===== config.mk =====
export PLATFORM = asap7
export DESIGN_NAME = second_game_ctrl_flat
export DESIGN_NICKNAME = d
export VERILOG_FILES = /design/src/rtl/second_game_pkg.sv /design/src/rtl/second_game_ctrl_if.sv /design/src/rtl/second_game_collision.sv /design/src/rtl/second_game_ctrl.sv /design/src/flat_wrapper.sv
export SDC_FILE = /design/constraint.sdc
export NUM_CORES = 1
export LEC_CHECK = 0
export ABC_AREA = 1
export BUFFER_PORTS_ARGS = -buffer_cell BUFx2_ASAP7_75t_R
export CAP_MARGIN = 20
export CORE_MARGIN = 0.5
export CORE_UTILIZATION = 40
export CORNER = BC
export DETAILED_ROUTE_END_ITERATION = 10
export SETUP_SLACK_MARGIN = 15.0
export SLEW_MARGIN = 10
export SYNTH_ARGS = -nofsm -noshare
export SYNTH_HDL_FRONTEND = slang
export SYNTH_HIERARCHICAL = 1
export SYNTH_MINIMUM_KEEP_SIZE = 0
export SYNTH_SLANG_ARGS = --single-unit

===== constraint.sdc =====
# times in ps, capacitances in fF
create_clock -name i_clk -period 480 [get_ports i_clk]
set_input_delay 96 -clock i_clk [delete_from_list [all_inputs] [get_ports i_clk]]
set_output_delay 96 -clock i_clk [all_outputs]
set_load 2 [all_outputs]

===== src/rtl/second_game_pkg.sv =====
// Shared types and widths for the second-game controller slice.
package second_game_pkg;

    typedef enum logic [1:0] {
        IDLE  = 2'd0,
        PLAY  = 2'd1,
        CRASH = 2'd2,
        OVER  = 2'd3
    } game_state_t;

    localparam int unsigned DEF_WIDTH  = 400;
    localparam int unsigned DEF_HEIGHT = 600;
    localparam int unsigned X_W        = $clog2(DEF_WIDTH);
    localparam int unsigned SCROLL_W   = $clog2(DEF_HEIGHT);
    localparam int unsigned SCORE_W    = 16;
    localparam int unsigned SPEED_W    = 4;
    localparam int unsigned H_W        = 11;
    localparam int unsigned V_W        = 10;
    localparam int unsigned CMP_W      = 12;

    function automatic logic [CMP_W-1:0] abs_cmp(input logic signed [CMP_W-1:0] v);
        return (v < 0) ? -v : v;
    endfunction

endpackage


===== src/rtl/second_game_ctrl_if.sv =====
// Pixel-stream, frame-control and game-output bundle for second_game_ctrl.
interface second_game_ctrl_if
    import second_game_pkg::*;
#(
    parameter int unsigned SECOND_GAME_SCREEN_WIDTH  = DEF_WIDTH,
    parameter int unsigned SECOND_GAME_SCREEN_HEIGHT = DEF_HEIGHT
);
    localparam int unsigned XW = $clog2(SECOND_GAME_SCREEN_WIDTH);
    localparam int unsigned SW = $clog2(SECOND_GAME_SCREEN_HEIGHT);

    logic               i_frame_tick;
    logic               i_start;
    logic               i_btn_left;
    logic               i_btn_right;
    logic               i_disp_enbl;
    logic [H_W-1:0]     i_h_coord;
    logic [V_W-1:0]     i_v_coord;
    logic               i_is_obstacle;
    logic [XW-1:0]      o_screen_square_x;
    logic [SW-1:0]      o_scroll_y;
    logic [SPEED_W-1:0] o_speed;
    logic [SCORE_W-1:0] o_score;
    logic [1:0]         o_state;
    logic               o_crash;

    modport master (
        output i_frame_tick, i_start, i_btn_left, i_btn_right,
               i_disp_enbl, i_h_coord, i_v_coord, i_is_obstacle,
        input  o_screen_square_x, o_scroll_y, o_speed, o_score, o_state, o_crash
    );

    modport slave (
        input  i_frame_tick, i_start, i_btn_left, i_btn_right,
               i_disp_enbl, i_h_coord, i_v_coord, i_is_obstacle,
        output o_screen_square_x, o_scroll_y, o_speed, o_score, o_state, o_crash
    );
endinterface


===== src/rtl/second_game_collision.sv =====
// Windowed player/obstacle overlap test on the pixel stream with a per-frame sticky flag.
module second_game_collision
    import second_game_pkg::*;
#(
    parameter int unsigned SECOND_GAME_PLAYER_SIZE = 20,
    parameter int unsigned SECOND_GAME_PLAYER_Y    = 10,
    parameter int unsigned PX_W                    = X_W
) (
    input  logic            i_clk,
    input  logic            i_rst,
    input  logic            i_frame_tick,
    input  logic            i_disp_enbl,
    input  logic            i_is_obstacle,
    input  logic [H_W-1:0]  i_h_coord,
    input  logic [V_W-1:0]  i_v_coord,
    input  logic [PX_W-1:0] i_player_x,
    output logic            o_hit
);
    localparam logic [CMP_W-1:0] SIZE = CMP_W'(SECOND_GAME_PLAYER_SIZE);

    logic signed [CMP_W-1:0] dh;
    logic signed [CMP_W-1:0] dv;
    logic                    hit;

    always_comb begin
        dh  = signed'({1'b0, i_h_coord}) - signed'(CMP_W'(i_player_x));
        dv  = signed'({2'b00, i_v_coord}) - signed'(CMP_W'(SECOND_GAME_PLAYER_Y));
        hit = i_disp_enbl && i_is_obstacle && (abs_cmp(dh) <= SIZE) && (abs_cmp(dv) <= SIZE);
    end

    // The tick cycle's own hit seeds the next frame's flag instead of being lost.
    always_ff @(posedge i_clk) begin
        if (i_rst)
            o_hit <= 1'b0;
        else if (i_frame_tick)
            o_hit <= hit;
        else
            o_hit <= o_hit | hit;
    end
endmodule


===== src/rtl/second_game_ctrl.sv =====
// Frame-rate controller for the second game: FSM, player X, scroll, speed, score.
// Optional speed ramp is enabled by defining SECOND_GAME_SPEEDUP_EN.
module second_game_ctrl
    import second_game_pkg::*;
#(
    parameter int unsigned SECOND_GAME_SCREEN_WIDTH  = DEF_WIDTH,
    parameter int unsigned SECOND_GAME_SCREEN_HEIGHT = DEF_HEIGHT,
    parameter int unsigned SECOND_GAME_PLAYER_SIZE   = 20,
    parameter int unsigned SECOND_GAME_PLAYER_Y      = 10,
    parameter int unsigned PLAYER_STEP               = 4,
    parameter int unsigned INIT_SPEED                = 1,
    parameter int unsigned MAX_SPEED                 = 8,
    parameter int unsigned SPEEDUP_FRAMES            = 300,
    parameter int unsigned CRASH_FRAMES              = 60
) (
    input  logic              i_clk,
    input  logic              i_rst,
    second_game_ctrl_if.slave bus
);
    localparam int unsigned XW      = $clog2(SECOND_GAME_SCREEN_WIDTH);
    localparam int unsigned SW      = $clog2(SECOND_GAME_SCREEN_HEIGHT);
    localparam int unsigned CRASH_W = $clog2(CRASH_FRAMES + 1);

    localparam logic signed [CMP_W-1:0] X_MIN  = CMP_W'(SECOND_GAME_PLAYER_SIZE);
    localparam logic signed [CMP_W-1:0] X_MAX  =
        CMP_W'(SECOND_GAME_SCREEN_WIDTH - 1 - SECOND_GAME_PLAYER_SIZE);
    localparam logic signed [CMP_W-1:0] STEP_S = CMP_W'(PLAYER_STEP);
    localparam logic [XW-1:0]           X_INIT = XW'(SECOND_GAME_SCREEN_WIDTH / 2);
    localparam logic [SW:0]             HEIGHT = (SW + 1)'(SECOND_GAME_SCREEN_HEIGHT);

    game_state_t             state, state_next;
    logic [XW-1:0]           x, x_next;
    logic [SW-1:0]           scroll, scroll_next;
    logic [SCORE_W-1:0]      score, score_next;
    logic [CRASH_W-1:0]      crash_cnt, crash_cnt_next;
    logic [SPEED_W-1:0]      speed;
    logic                    crash;
    logic                    hit_flag;
    logic signed [CMP_W-1:0] x_move;
    logic [SW:0]             scroll_sum;

    second_game_collision #(
        .SECOND_GAME_PLAYER_SIZE (SECOND_GAME_PLAYER_SIZE),
        .SECOND_GAME_PLAYER_Y    (SECOND_GAME_PLAYER_Y),
        .PX_W                    (XW)
    ) u_collision (
        .i_clk         (i_clk),
        .i_rst         (i_rst),
        .i_frame_tick  (bus.i_frame_tick),
        .i_disp_enbl   (bus.i_disp_enbl),
        .i_is_obstacle (bus.i_is_obstacle),
        .i_h_coord     (bus.i_h_coord),
        .i_v_coord     (bus.i_v_coord),
        .i_player_x    (x),
        .o_hit         (hit_flag)
    );

    always_comb begin
        state_next     = state;
        x_next         = x;
        scroll_next    = scroll;
        score_next     = score;
        crash_cnt_next = crash_cnt;

        x_move = signed'(CMP_W'(x));
        if (bus.i_btn_left && !bus.i_btn_right)
            x_move = x_move - STEP_S;
        else if (bus.i_btn_right && !bus.i_btn_left)
            x_move = x_move + STEP_S;
        if (x_move < X_MIN)
            x_move = X_MIN;
        else if (x_move > X_MAX)
            x_move = X_MAX;

        // One extra bit keeps scroll+speed exact before the modulo subtract.
        scroll_sum = {1'b0, scroll} + (SW + 1)'(speed);
        if (scroll_sum >= HEIGHT)
            scroll_sum = scroll_sum - HEIGHT;

        if (bus.i_frame_tick) begin
            case (state)
                IDLE: begin
                    if (bus.i_start)
                        state_next = PLAY;
                end
                PLAY: begin
                    if (hit_flag) begin
                        state_next = CRASH;
                    end else begin
                        x_next      = x_move[XW-1:0];
                        scroll_next = scroll_sum[SW-1:0];
                        score_next  = (score == '1) ? score : score + SCORE_W'(1);
                    end
                end
                CRASH: begin
                    if (crash_cnt == CRASH_W'(CRASH_FRAMES - 1)) begin
                        state_next     = OVER;
                        crash_cnt_next = '0;
                    end else begin
                        crash_cnt_next = crash_cnt + CRASH_W'(1);
                    end
                end
                OVER: begin
                    if (bus.i_start) begin
                        state_next  = IDLE;
                        x_next      = X_INIT;
                        scroll_next = '0;
                        score_next  = '0;
                    end
                end
                default: state_next = IDLE;
            endcase
        end
    end

    always_ff @(posedge i_clk) begin
        if (i_rst) begin
            state     <= IDLE;
            x         <= X_INIT;
            scroll    <= '0;
            score     <= '0;
            crash_cnt <= '0;
            crash     <= 1'b0;
        end else begin
            state     <= state_next;
            x         <= x_next;
            scroll    <= scroll_next;
            score     <= score_next;
            crash_cnt <= crash_cnt_next;
            crash     <= (state_next == CRASH);
        end
    end

`ifdef SECOND_GAME_SPEEDUP_EN
    localparam int unsigned RAMP_W = $clog2(SPEEDUP_FRAMES);

    logic [RAMP_W-1:0]  ramp, ramp_next;
    logic [SPEED_W-1:0] speed_next;

    always_comb begin
        ramp_next  = ramp;
        speed_next = speed;
        if (bus.i_frame_tick && (state == PLAY) && !hit_flag) begin
            if (ramp == RAMP_W'(SPEEDUP_FRAMES - 1)) begin
                ramp_next = '0;
                if (speed < SPEED_W'(MAX_SPEED))
                    speed_next = speed + SPEED_W'(1);
            end else begin
                ramp_next = ramp + RAMP_W'(1);
            end
        end else if (bus.i_frame_tick && (state == OVER) && bus.i_start) begin
            ramp_next  = '0;
            speed_next = SPEED_W'(INIT_SPEED);
        end
    end

    always_ff @(posedge i_clk) begin
        if (i_rst) begin
            ramp  <= '0;
            speed <= SPEED_W'(INIT_SPEED);
        end else begin
            ramp  <= ramp_next;
            speed <= speed_next;
        end
    end
`else
    assign speed = SPEED_W'(INIT_SPEED);
`endif

    assign bus.o_screen_square_x = x;
    assign bus.o_scroll_y        = scroll;
    assign bus.o_speed           = speed;
    assign bus.o_score           = score;
    assign bus.o_state           = state;
    assign bus.o_crash           = crash;
endmodule

===== src/flat_wrapper.sv =====
// flat-port wrapper written by rule: the top's interface ports become plain ports
module second_game_ctrl_flat import second_game_pkg::*;
#(
    parameter int unsigned SECOND_GAME_SCREEN_WIDTH  = DEF_WIDTH,
    parameter int unsigned SECOND_GAME_SCREEN_HEIGHT = DEF_HEIGHT,
    parameter int unsigned SECOND_GAME_PLAYER_SIZE   = 20,
    parameter int unsigned SECOND_GAME_PLAYER_Y      = 10,
    parameter int unsigned PLAYER_STEP               = 4,
    parameter int unsigned INIT_SPEED                = 1,
    parameter int unsigned MAX_SPEED                 = 8,
    parameter int unsigned SPEEDUP_FRAMES            = 300,
    parameter int unsigned CRASH_FRAMES              = 60
)
  (i_clk, i_rst, bus_i_frame_tick, bus_i_start, bus_i_btn_left, bus_i_btn_right, bus_i_disp_enbl, bus_i_h_coord, bus_i_v_coord, bus_i_is_obstacle, bus_o_screen_square_x, bus_o_scroll_y, bus_o_speed, bus_o_score, bus_o_state, bus_o_crash);
  second_game_ctrl_if #(.SECOND_GAME_SCREEN_WIDTH(SECOND_GAME_SCREEN_WIDTH), .SECOND_GAME_SCREEN_HEIGHT(SECOND_GAME_SCREEN_HEIGHT)) bus_i ();
  input  logic i_clk;
  input  logic i_rst;
  input wire logic [$bits(bus_i.i_frame_tick)-1:0] bus_i_frame_tick;
  input wire logic [$bits(bus_i.i_start)-1:0] bus_i_start;
  input wire logic [$bits(bus_i.i_btn_left)-1:0] bus_i_btn_left;
  input wire logic [$bits(bus_i.i_btn_right)-1:0] bus_i_btn_right;
  input wire logic [$bits(bus_i.i_disp_enbl)-1:0] bus_i_disp_enbl;
  input wire logic [$bits(bus_i.i_h_coord)-1:0] bus_i_h_coord;
  input wire logic [$bits(bus_i.i_v_coord)-1:0] bus_i_v_coord;
  input wire logic [$bits(bus_i.i_is_obstacle)-1:0] bus_i_is_obstacle;
  output wire logic [$bits(bus_i.o_screen_square_x)-1:0] bus_o_screen_square_x;
  output wire logic [$bits(bus_i.o_scroll_y)-1:0] bus_o_scroll_y;
  output wire logic [$bits(bus_i.o_speed)-1:0] bus_o_speed;
  output wire logic [$bits(bus_i.o_score)-1:0] bus_o_score;
  output wire logic [$bits(bus_i.o_state)-1:0] bus_o_state;
  output wire logic [$bits(bus_i.o_crash)-1:0] bus_o_crash;
  assign bus_i.i_frame_tick = bus_i_frame_tick;
  assign bus_i.i_start = bus_i_start;
  assign bus_i.i_btn_left = bus_i_btn_left;
  assign bus_i.i_btn_right = bus_i_btn_right;
  assign bus_i.i_disp_enbl = bus_i_disp_enbl;
  assign bus_i.i_h_coord = bus_i_h_coord;
  assign bus_i.i_v_coord = bus_i_v_coord;
  assign bus_i.i_is_obstacle = bus_i_is_obstacle;
  assign bus_o_screen_square_x = bus_i.o_screen_square_x;
  assign bus_o_scroll_y = bus_i.o_scroll_y;
  assign bus_o_speed = bus_i.o_speed;
  assign bus_o_score = bus_i.o_score;
  assign bus_o_state = bus_i.o_state;
  assign bus_o_crash = bus_i.o_crash;
  second_game_ctrl #(.SECOND_GAME_SCREEN_WIDTH(SECOND_GAME_SCREEN_WIDTH), .SECOND_GAME_SCREEN_HEIGHT(SECOND_GAME_SCREEN_HEIGHT), .SECOND_GAME_PLAYER_SIZE(SECOND_GAME_PLAYER_SIZE), .SECOND_GAME_PLAYER_Y(SECOND_GAME_PLAYER_Y), .PLAYER_STEP(PLAYER_STEP), .INIT_SPEED(INIT_SPEED), .MAX_SPEED(MAX_SPEED), .SPEEDUP_FRAMES(SPEEDUP_FRAMES), .CRASH_FRAMES(CRASH_FRAMES)) u_core (.i_clk(i_clk), .i_rst(i_rst), .bus(bus_i));
endmodule

==> results.md, run 1 <==
* Run status: finished, final reports clean
* CP startpoint kind: register
* Arrival time worst endpoint at ~350 ps
* Initial Utilization at 40.72%
* Commonest non-fill, non-tap cell in the layout: INVx1
* Die W at around 13 um
* Post-CTS Resized at 0
* Wl on M2 at between 400 and 500 um
* Critical path origin: u_core/bus.o_state[0]
* Chip Height at ~13 um
* Clk_skew at 2.819 ps
* WL M4 at 53 um
* Cell Rows at between 40 and 50
* First-pass GRT wire length at ~1800 um
* Post-synth ARST share at 0%
* Die area at about 180 sq um
* HP Class: register to register
* Grt total ovfl at 0
* 1st-iter DRT viols at 62
* Hold path start: u_core/bus.o_scroll_y[3]
* Routed wire length at roughly 1100 um
* CP required at between 500 and 600 ps
* MaxCap Viol Count at 0
* CP Max Fanout at 14
* WHS Path Cells at 1
* Hold Path Sink: u_core/bus.o_scroll_y[3]
* Drt wl/cell at roughly 1.5 um
* Layout area overhead at 12.29%
* CTS tree: built
* Fraction of layout cells with a size suffix above 1 at roughly 30%
* Dpl ws at 152.4 ps
* Commonest non-fill, non-tap cells in the layout: INVx1 (78), NOR2x1 (77), NAND2x1 (69)
* Final setup TNS at 0 ps
* Final period demand of the worst path at 308.0 ps
* Period utilization at between 60% and 70%
* Clock net sink count at 44
* RR Endpoint: u_core/bus.o_score[5]
* Via count at 4204
* Synth Flop Type: DFFHQNx1
* Reg2reg setup slack at between 150 and 200 ps
* Clock latency on the worst-skew pair at 43 ps
* VDD IR max at roughly 1.6 mV
* Vias in the first global route at between 4000 and 5000
* Cts hold-fix bufs at 0
* Warnings, synthesis at 34
* Synth unique cells at 44
* Total clock buffers created by CTS at 5
* RSZ-0062 raised after global routing: false
* Leak Pwr at approximately 43 nW
* Worst Slack Setup Final at ~170 ps
* Pins Over Slew Limit at 0
* Drt pass-1 iters at 3
* Port Buffers at 66
* WS Path Type: register to register
* Slew @ Worst Pin at about 180 ps
* CTS root buffer: BUFx4
* Clock transition at path regs at just under 20 ps
* Max transition margin at 42.23%
* Ant. Diodes at 0
* Top Layer Used: M5
* Gate Count Post-Synth at approximately 530
* Gpl congestion at around 0.54
* Clock buffer depth at 2
* Max Fclk at 3246 MHz
* Total GRT Usage at around 7.7%
* Number of post-CTS setup repair buffers at 0
* PD cells at just under 5000 mW/mm^2
* Post-DRT Antenna Nets at 0
* Layout net count at 624
* Final Setup Violations at 0
* Avg Vias per Cell at around 6.1
* Worst r2r path cells at 8
* WL M3 at 554 um
* FILL cells at about 800
* #FFs+latches synth at 44
* Reg2Reg Launch Point: u_core/bus.o_state[0]
* Drt drc at 0
* Avg Cell Area, Syn at 0.1137 sq um
* CP endpoint kind: register
* Cell Area, Synth at about 60 sq um
* Seq/Total Area, Yosys at between 20% and 30%
* Core ar. at about 150 sq um
* Htree depth at 2
* Hold Vio Cnt, Final at 0
* Ports at 71
* DP HPWL at between 800 and 900 um
* Largest net degree at the start of global routing at 23
state kept, by name (all words and copies together) (netlist names):
register / flops
u_core/bus.o_score: 16
u_core/bus.o_state: 2
u_core/u_collision/o_hit: 1
u_core/crash_cnt: 6
u_core/bus.o_crash: 1
u_core/bus.o_screen_square_x: 8
u_core/bus.o_scroll_y: 10
synth_stat cells, types with 2 or more instances:
cell type	count	area, sq um
NAND3x2	3	0.8748
NOR2x2	11	1.604
NOR3x1	7	1.123
BUFx2	9	0.6561
AND4x1	2	0.2041
BUFx6f	2	0.2916
AND2x2	19	1.662
DFFHQNx1	44	12.83
XOR2x1	2	0.3499
AO21x1	11	0.9623
OAI21x1	49	5.715
OAI22x1	3	0.4374
AOI21x1	25	2.916
OR3x1	2	0.1750
INVx1	78	3.412
OA211x2	2	0.2333
AOI211x1	3	0.5249
NOR3x2	2	0.5832
OR4x1	4	0.4082
INVx3	2	0.1458
XOR2x2	24	3.849
AO32x1	2	0.2333
NAND3x1	10	1.604
OR2x2	4	0.3499
XNOR2x2	4	0.6415
NAND2x2	4	0.5832
NOR2x1	77	6.736
OR5x1	2	0.2333
AND3x1	19	1.662
OA21x2	9	0.9185
INVx2	15	0.8748
NAND2x1	69	6.036
how the worst max path moves through the flow:
stage / to / slack, ps / depth (start not counted)
detailed placement: u_core/bus.o_score[6] / 152 / 9
finish: u_core/bus.o_score[5] / 172 / 8
global route: u_core/bus.o_score[6] / 156 / 8
CTS: u_core/bus.o_score[6] / 171 / 8
floorplan: u_core/bus.o_screen_square_x[4] / 187 / 13
global placement: u_core/bus.o_score[3] / 155 / 9
routing by layer:
layer,GRT usage (%),up-vias
M1,-,1784
M2,16.38,2238
M3,16.89,142
M4,1.706,40
M5,1.896,0
M6,0,0
M7,0,-
stage by stage:
stage | hold WS (ps) | total power [mW] | cell area (sq um) | utilization (%) | cells
floorplan | 39.21 | 0.2357 | 60.46 | - | 533
global placement | 40.12 | 0.2504 | 66.75 | 45.01 | 677
detailed placement | 40.07 | 0.2519 | 66.98 | 45.17 | 678
CTS | 40.99 | 0.3365 | 67.80 | 45.72 | 685
global route | 42.44 | 0.3440 | 67.80 | 45.72 | 685
finish | 41.23 | 0.3330 | 67.80 | 45.72 | 685
cells by family (layout without fill, tap and decap cells):
family,Yosys count,after routing,share of synthesized area [%]
and+or+nand+nor,238,238,40.09
buffers and inverters,108,170,9.394
AOI/OAI and AO/OA,107,107,20.60
DFF,44,44,21.25
xor gates and xnor gates,31,31,8.307
other,2,4,0.1449
adders and majority gates,1,1,0.2173
critical path, stage by stage, from the launching register on:
cell and delay, ps:
DFFHQNx1 55, NOR2x1 41, AO21x1 27, INVx1 14
NAND2x1 39, INVx1 40, OAI21x1 50, NOR2x1 23
NOR2x2 11
layout make-up:
cell class | count | area [sq um] | share of cell area [%]
inverter | 96 | 4.520 | 6.667
timing repair buffer | 67 | 5.045 | 7.441
tie | 4 | 0.1750 | 0.2581
tap | 90 | 2.624 | 3.871
clock buffer | 7 | 0.8165 | 1.204
multi-input combinational | 377 | 41.79 | 61.63
sequential | 44 | 12.83 | 18.92
report_power, final:
group          internal (mW)  switching, mW  total, mW
clock network         0.0418         0.0453     0.0870
logic                 0.0404         0.0572     0.0977
registers              0.143        0.00538      0.148
total                  0.225          0.108      0.333
Note: power is estimated with default switching activity, not from simulation.
==> run 2, diff against run 1 <==
==> constraint.sdc (replaced) <==
# times in ps, capacitances in fF
create_clock -name i_clk -period 260 [get_ports i_clk]
set_input_delay 52 -clock i_clk [delete_from_list [all_inputs] [get_ports i_clk]]
set_output_delay 52 -clock i_clk [all_outputs]
set_load 2 [all_outputs]
==> results.md, run 2 (synthesized netlist as in run 1, its figures left out) <==
* Commonest non-fill, non-tap cell in the layout: NOR2x1
* Switching power share of the total at around a third
* Largest net degree at the start of global routing at 16
* Gpl congestion at about 0.57
* Commonest non-fill, non-tap cells in the layout: NOR2x1 (77), INVx1 (74), BUFx2 (67), NAND2x1 (67), OAI21x1 (49)
* Port Buffers at between 60 and 70
* Dpl ws at -4.371 ps
* Ports at 71
* First-pass GRT wire length at 1886 um
* Worst Slack Setup Final at between 15 and 20 ps
* Via count at 4428
* Clock net sink count at 44
* Clock latency on the worst-skew pair at between 40 and 50 ps
* Die W at between 10 and 15 um
* Core ar. at around 150 sq um
* CTS root buffer: BUFx4
* VDD IR max at 3.635 mV
* Chip Height at about 13 um
* Final setup TNS at 0 ps
* CP endpoint kind: register
* Reg2Reg Launch Point: u_core/bus.o_score[1]
* Layout net count at between 600 and 700
* Combinational power share at between 20 and 30%
* Run status: finished, final reports clean
* Die area at 176.5 sq um
* Clock power frac at about 30%
* WHS Path Cells at 2
* Clk_skew at between 3 and 4 ps
* Clock buffer depth at 2
* MaxCap Viol Count at 0
* Grt total ovfl at 0
* Post-place instance area at about 69 sq um
* Design Area, Final at between 70 and 80 sq um
* Max reg flops at 16
* Leak Pwr at just under 50 nW
* Total clock buffers created by CTS at 5
* Drt wl/cell at around 1.6 um
* Initial Utilization at 40.72%
* CP startpoint kind: register
* Total GRT Usage at 7.987%
* Hold Vio Cnt, Final at 0
* Max transition margin at roughly 78%
* CP required at 295 ps
* Final Setup Violations at 0
* RR Endpoint: u_core/bus.o_score[13]
* PD cells at slightly above 9000 mW/mm^2
* Post-DRT Antenna Nets at 0
* Pins Over Slew Limit at 0
* Layout area overhead at 20.14%
* Max Fclk at 4085 MHz
* Drt drc at 0
* Internal power at 0.4546 mW
* Final period demand of the worst path at between 200 and 250 ps
* Utilization after layout at approximately 49%
* Placed Cells at approximately 700
* Reg2reg setup slack at 15 ps
* Arrival time worst endpoint at approximately 280 ps
* Hold path start: i_rst
* Register share of total power at 41.1%
* Hold Path Sink: u_core/bus.o_score[13]
* Htree depth at 2
* RSZ-0062 raised after global routing: true
* NetSw at roughly 0.21 mW
* Routed wire length at 1148 um
* Ant. Diodes at 0
* Avg Vias per Cell at between 6 and 7
* Slew @ Worst Pin at ~70 ps
* Clock transition at path regs at between 20 and 25 ps
* 1st-iter DRT viols at 78
* Final total power at between 0.6 and 0.7 mW
* CTS tree: built
* DP HPWL at ~900 um
* Worst r2r path cells at 11
* Drt pass-1 iters at 3
* Fraction of layout cells with a size suffix above 1 at 36.15%
* WS Path Type: register to register
* Fin cells at roughly 730
* Vias in the first global route at 4269
* Period utilization at roughly 94%
* Cell Rows at 45
* Hold slack at ~23 ps
* HP Class: input port to register
* CP Max Fanout at 7
[run 2: cell count changes in the layout (fill, tap and decap cells not counted), moves of 2 or more]
| cell | change |
|---|---|
| NAND2x2 | +2 |
| INVx1 | -4 |
| INVx2 | +3 |
| BUFx6f | +5 |
| BUFx12 | -2 |
| BUFx3 | +39 |
| NAND2x1 | -2 |
[run 2: repair_timing]
item | 4_1_cts | 5_1_grt
cloned | 0 | 2
resized for setup | 1 | 10
endpoints found under the setup margin | 8 | 22
pin swaps | 1 | 18
hold buffers | 0 | 0
setup buffers | 4 | 17
[run 2: metal layers]
layer	routed length, um	GRT usage [%]	up-vias
M7	0	0	-
M6	0	0	0
M5	30	2.013	0
M4	54	1.908	44
M3	567	15.96	143
M2	496	18.87	2371
M1	-	-	1870
[run 2: how the worst max path moves through the flow]
stage,start,endpoint,depth (start not counted)
2_1_floorplan,u_core/bus.o_score[0],u_core/bus.o_score[5],11
3_3_place_gp,bus_i_btn_left,u_core/bus.o_screen_square_x[4],12
3_5_place_dp,bus_i_btn_left,u_core/bus.o_screen_square_x[4],12
4_1_cts,u_core/bus.o_scroll_y[1],u_core/bus.o_scroll_y[3],12
5_1_grt,u_core/bus.o_score[1],u_core/bus.o_score[3],11
6_report,u_core/bus.o_score[1],u_core/bus.o_score[13],11
[run 2: cell type report]
cell class	count	area, sq um
fill	821	75.74
sequential	44	12.85
timing repair buffer	110	8.952
inverter	96	4.593
tie	4	0.1750
multi-input combinational	377	42.21
tap	90	2.624
clock buffer	8	1.137
[run 2: power by group through the flow]
stage	registers [mW]	logic (mW)	clock network [mW]
after global routing	0.273	0.199	0.212
after CTS	0.273	0.189	0.205
final	0.272	0.190	0.201
after detailed placement	0.283	0.187	0
after floorplan	0.283	0.152	0
after global placement	0.283	0.186	0
[run 2: critical path, cell delays in order, from the launching register on]
cell,delay [ps]
DFFHQNx2,49
NOR2x2,16
NAND3x2,20
NOR3x2,16
NAND3x2,26
NOR3x2,16
NAND3x2,20
NOR3x1,12
AOI21x1,15
BUFx3,23
NAND2x1,9
AOI21x1,9
==> run 3, diff against run 2 <==
--- a/config.mk
+++ b/config.mk
@@ -5,7 +5,6 @@
 export SDC_FILE = /design/constraint.sdc
 export NUM_CORES = 1
 export LEC_CHECK = 0
-export ABC_AREA = 1
 export BUFFER_PORTS_ARGS = -buffer_cell BUFx2_ASAP7_75t_R
 export CAP_MARGIN = 20
 export CORE_MARGIN = 0.5
==> results.md, run 3 <==
* First-pass GRT wire length at approximately 1800 um
* Clock latency on the worst-skew pair at between 40 and 50 ps
* Simple-Gate Fraction of Synth Area at a little under a third
* Final total power at 0.5447 mW
* Largest net degree at the start of global routing at 15
* Hold path start: i_rst
* Multi-input logic area at 34.45 sq um
* Slew @ Worst Pin at between 50 and 60 ps
* Commonest non-fill, non-tap cell in the layout: BUFx2
* Top cells by area, synth: DFFHQNx1 (25%), AO21x1 (6.9%), INVx1 (4.9%), NAND2x1 (4.9%), AOI21x1 (4.2%)
* Synth unique cells at 43
* DP HPWL at between 800 and 900 um
* Die W at ~12 um
* Core ar. at 129.2 sq um
* Post-DRT Antenna Nets at 0
* Final Setup Violations at 0
* MaxCap Viol Count at 0
* Most used standard cell by instance count after synthesis: INVx1
* Vias in the first global route at ~4100
* FILL cells at 693
* Max reg flops at 16
* Synth Flop Type: DFFHQNx1
* Drt pass-1 iters at 3
* CP startpoint kind: register
* Max transition margin at a little over four fifths
* Fin cells at 625
* Clock buffer depth at 2
* Clk_skew at ~2.4 ps
* Die area at 154.6 sq um
* Port Buffers at 66
* Arrival time worst endpoint at approximately 280 ps
* Layout net count at approximately 570
* Cell Rows at 42
* Critical path origin: u_core/bus.o_screen_square_x[2]
* Ports at 71
* #FFs+latches synth at 44
* Main combinational cell family by area after synthesis: simple AND/OR/NAND/NOR gates
* Switching power share of the total at between 20 and 30%
* NetSw at 0.1532 mW
* Leak Pwr at 42.45 nW
* RSZ-0062 raised after global routing: true
* Final period demand of the worst path at between 200 and 250 ps
* Combinational power share at a little under a quarter
* Warnings, synthesis at 34
* 1st-iter DRT viols at 86
* Synthesized-area fraction occupied by adder cells at under 10%
* Internal power at between 0.3 and 0.4 mW
* Period utilization at a little over nine tenths
* Cts hold-fix bufs at 0
* Drt wl/cell at ~1.7 um
* Placed Cells at 605
* Yosys top cell by area: DFFHQNx1
* Total GRT Usage at ~8.8%
* Clock power frac at between 20 and 30%
* Clock transition at path regs at around 19 ps
* Chip Height at 12.43 um
* Clock net sink count at 44
* Grt total ovfl at 0
* CP endpoint kind: register
* CP Max Fanout at 4
* Routed wire length at ~1100 um
* PD cells at approximately 9000 mW/mm^2
* HP Class: input port to register
* CTS tree: built
* Post-synth ARST share at 0%
* Pins Over Slew Limit at 0
* Reg2Reg Launch Point: u_core/bus.o_screen_square_x[2]
* Gate Count Post-Synth at 455
* Post-synth top area share at roughly 25%
* Avg Cell Area, Syn at roughly 0.11 sq um
* Gpl congestion at roughly 0.54
* Register area at around 13 sq um
* Hold Vio Cnt, Final at 0
* Compound-Gate Fraction of Synth Area at between 20 and 30%
* CTS root buffer: BUFx4
* VDD IR max at 3.227 mV
* Design Area, Final at 61.97 sq um
* XOR/XNOR share of the synthesized area at a little under 6%
* Synth top cells by count: INVx1 (59), DFFHQNx1 (44), AO21x1 (41)
* Initial Utilization at between 40 and 50%
* Drt drc at 0
* Post-place instance area at ~60 sq um
* Total clock buffers created by CTS at 5
* Seq/Total Area, Yosys at roughly a quarter
* Avg Vias per Cell at around 6.8
* Via count at between 4000 and 5000
* Run status: finished, final reports clean
* Max Fclk at between 4000 and 5000 MHz
* Ant. Diodes at 0
* Layout area overhead at 18.48%
* CP required at ~300 ps
* Fraction of layout cells with a size suffix above 1 at between 40% and 50%
* WS Path Type: register to register
* Cell Area, Synth at between 50 and 60 sq um
* Htree depth at 2
* Register share of total power at between 40% and 50%
* Commonest non-fill, non-tap cells in the layout: BUFx2 (67), INVx1 (50), DFFHQNx1 (42)
[run 3: changes by cell type in the layout (fill, tap and decap cells not counted), sizes merged, moves of 8 or more]
| cell | delta |
|---|---|
| INV | -34 |
| NAND2 | -44 |
| NOR2 | -71 |
| XOR2 | -18 |
| OR3 | +25 |
| OR4 | +14 |
| OA21 | +10 |
| OA211 | +8 |
| NAND3 | -12 |
| OR2 | +8 |
| OAI21 | -33 |
| OR5 | +11 |
| AO21 | +31 |
[run 3: final cells by class]
cell class	count	area share (%)
Tap cell	84	3.953
Sequential cell	44	20.75
Multi-Input combinational cell	319	55.60
Tie cell	4	0.2824
Inverter	62	4.871
Timing Repair Buffer	104	13.22
Clock buffer	8	1.318
[run 3: metal layers]
| metal | up-vias | wire length (um) | GRT usage, % | share of wire, % |
|---|---|---|---|---|
| M7 | - | 0 | 0 | 0 |
| M2 | 2230 | 423 | 19.32 | 40 |
| M6 | 0 | 0 | 0 | 0 |
| M3 | 185 | 534 | 18.64 | 51 |
| M4 | 56 | 59 | 2.054 | 5.6 |
| M1 | 1765 | - | - | - |
| M5 | 0 | 40 | 2.483 | 3.8 |
[run 3: kinds of logic (layout without fill, tap and decap cells)]
logic type | after synthesis | in the layout
compound gates | 129 | 130
xor+xnor | 19 | 19
fa+ha+maj | 5 | 5
buf+inv | 91 | 174
flops | 44 | 44
other cells | 2 | 4
simple gates | 165 | 165
[run 3: repair_timing]
item                                    CTS  global route
endpoints found under the setup margin   13            14
cloned                                    1             0
gates resized for setup                   2             0
pin swaps                                 8             9
setup buffers                             5             6
hold endpoints to repair                  0             0
[run 3: path summary, 6_finish.rpt]
path / end / depth (start not counted) / slack, ps
min reg2reg: u_core/bus.o_score[11] / 1 / 42
max reg2reg: u_core/u_collision/o_hit / 10 / 12
max: u_core/u_collision/o_hit / 10 / 12
min: u_core/bus.o_score[10] / 2 / 29
[run 3: through the flow]
step	hold WS (ps)	utilization (%)	setup slack, ps	TNS [ps]
final	28.96	47.96	12.14	0
after CTS	27.32	47.55	12.20	0
after global placement	41.64	46.48	1.758	0
after detailed placement	41.94	46.48	-1.137	-1.137
after floorplan	39.94	-	3.952	0
after global routing	27.65	47.96	5.365	0
[run 3: worst max-delay path: stages (launching register included)]
cell	delay, ps
DFFHQNx2	51
INVx6	7
INVx3	6
OA222x2	30
OA31x2	23
OA31x2	25
OA31x2	22
XOR2x2	21
OR5x1	26
OA31x2	21
OAI21x1	8
[run 3: power groups by stage]
stage               logic [mW]  clock network, mW  registers [mW]
global route             0.130              0.166           0.265
detailed placement       0.122                  0           0.275
global placement         0.121                  0           0.275
CTS                      0.124              0.158           0.265
floorplan               0.0945                  0           0.274
finish                   0.125              0.155           0.265
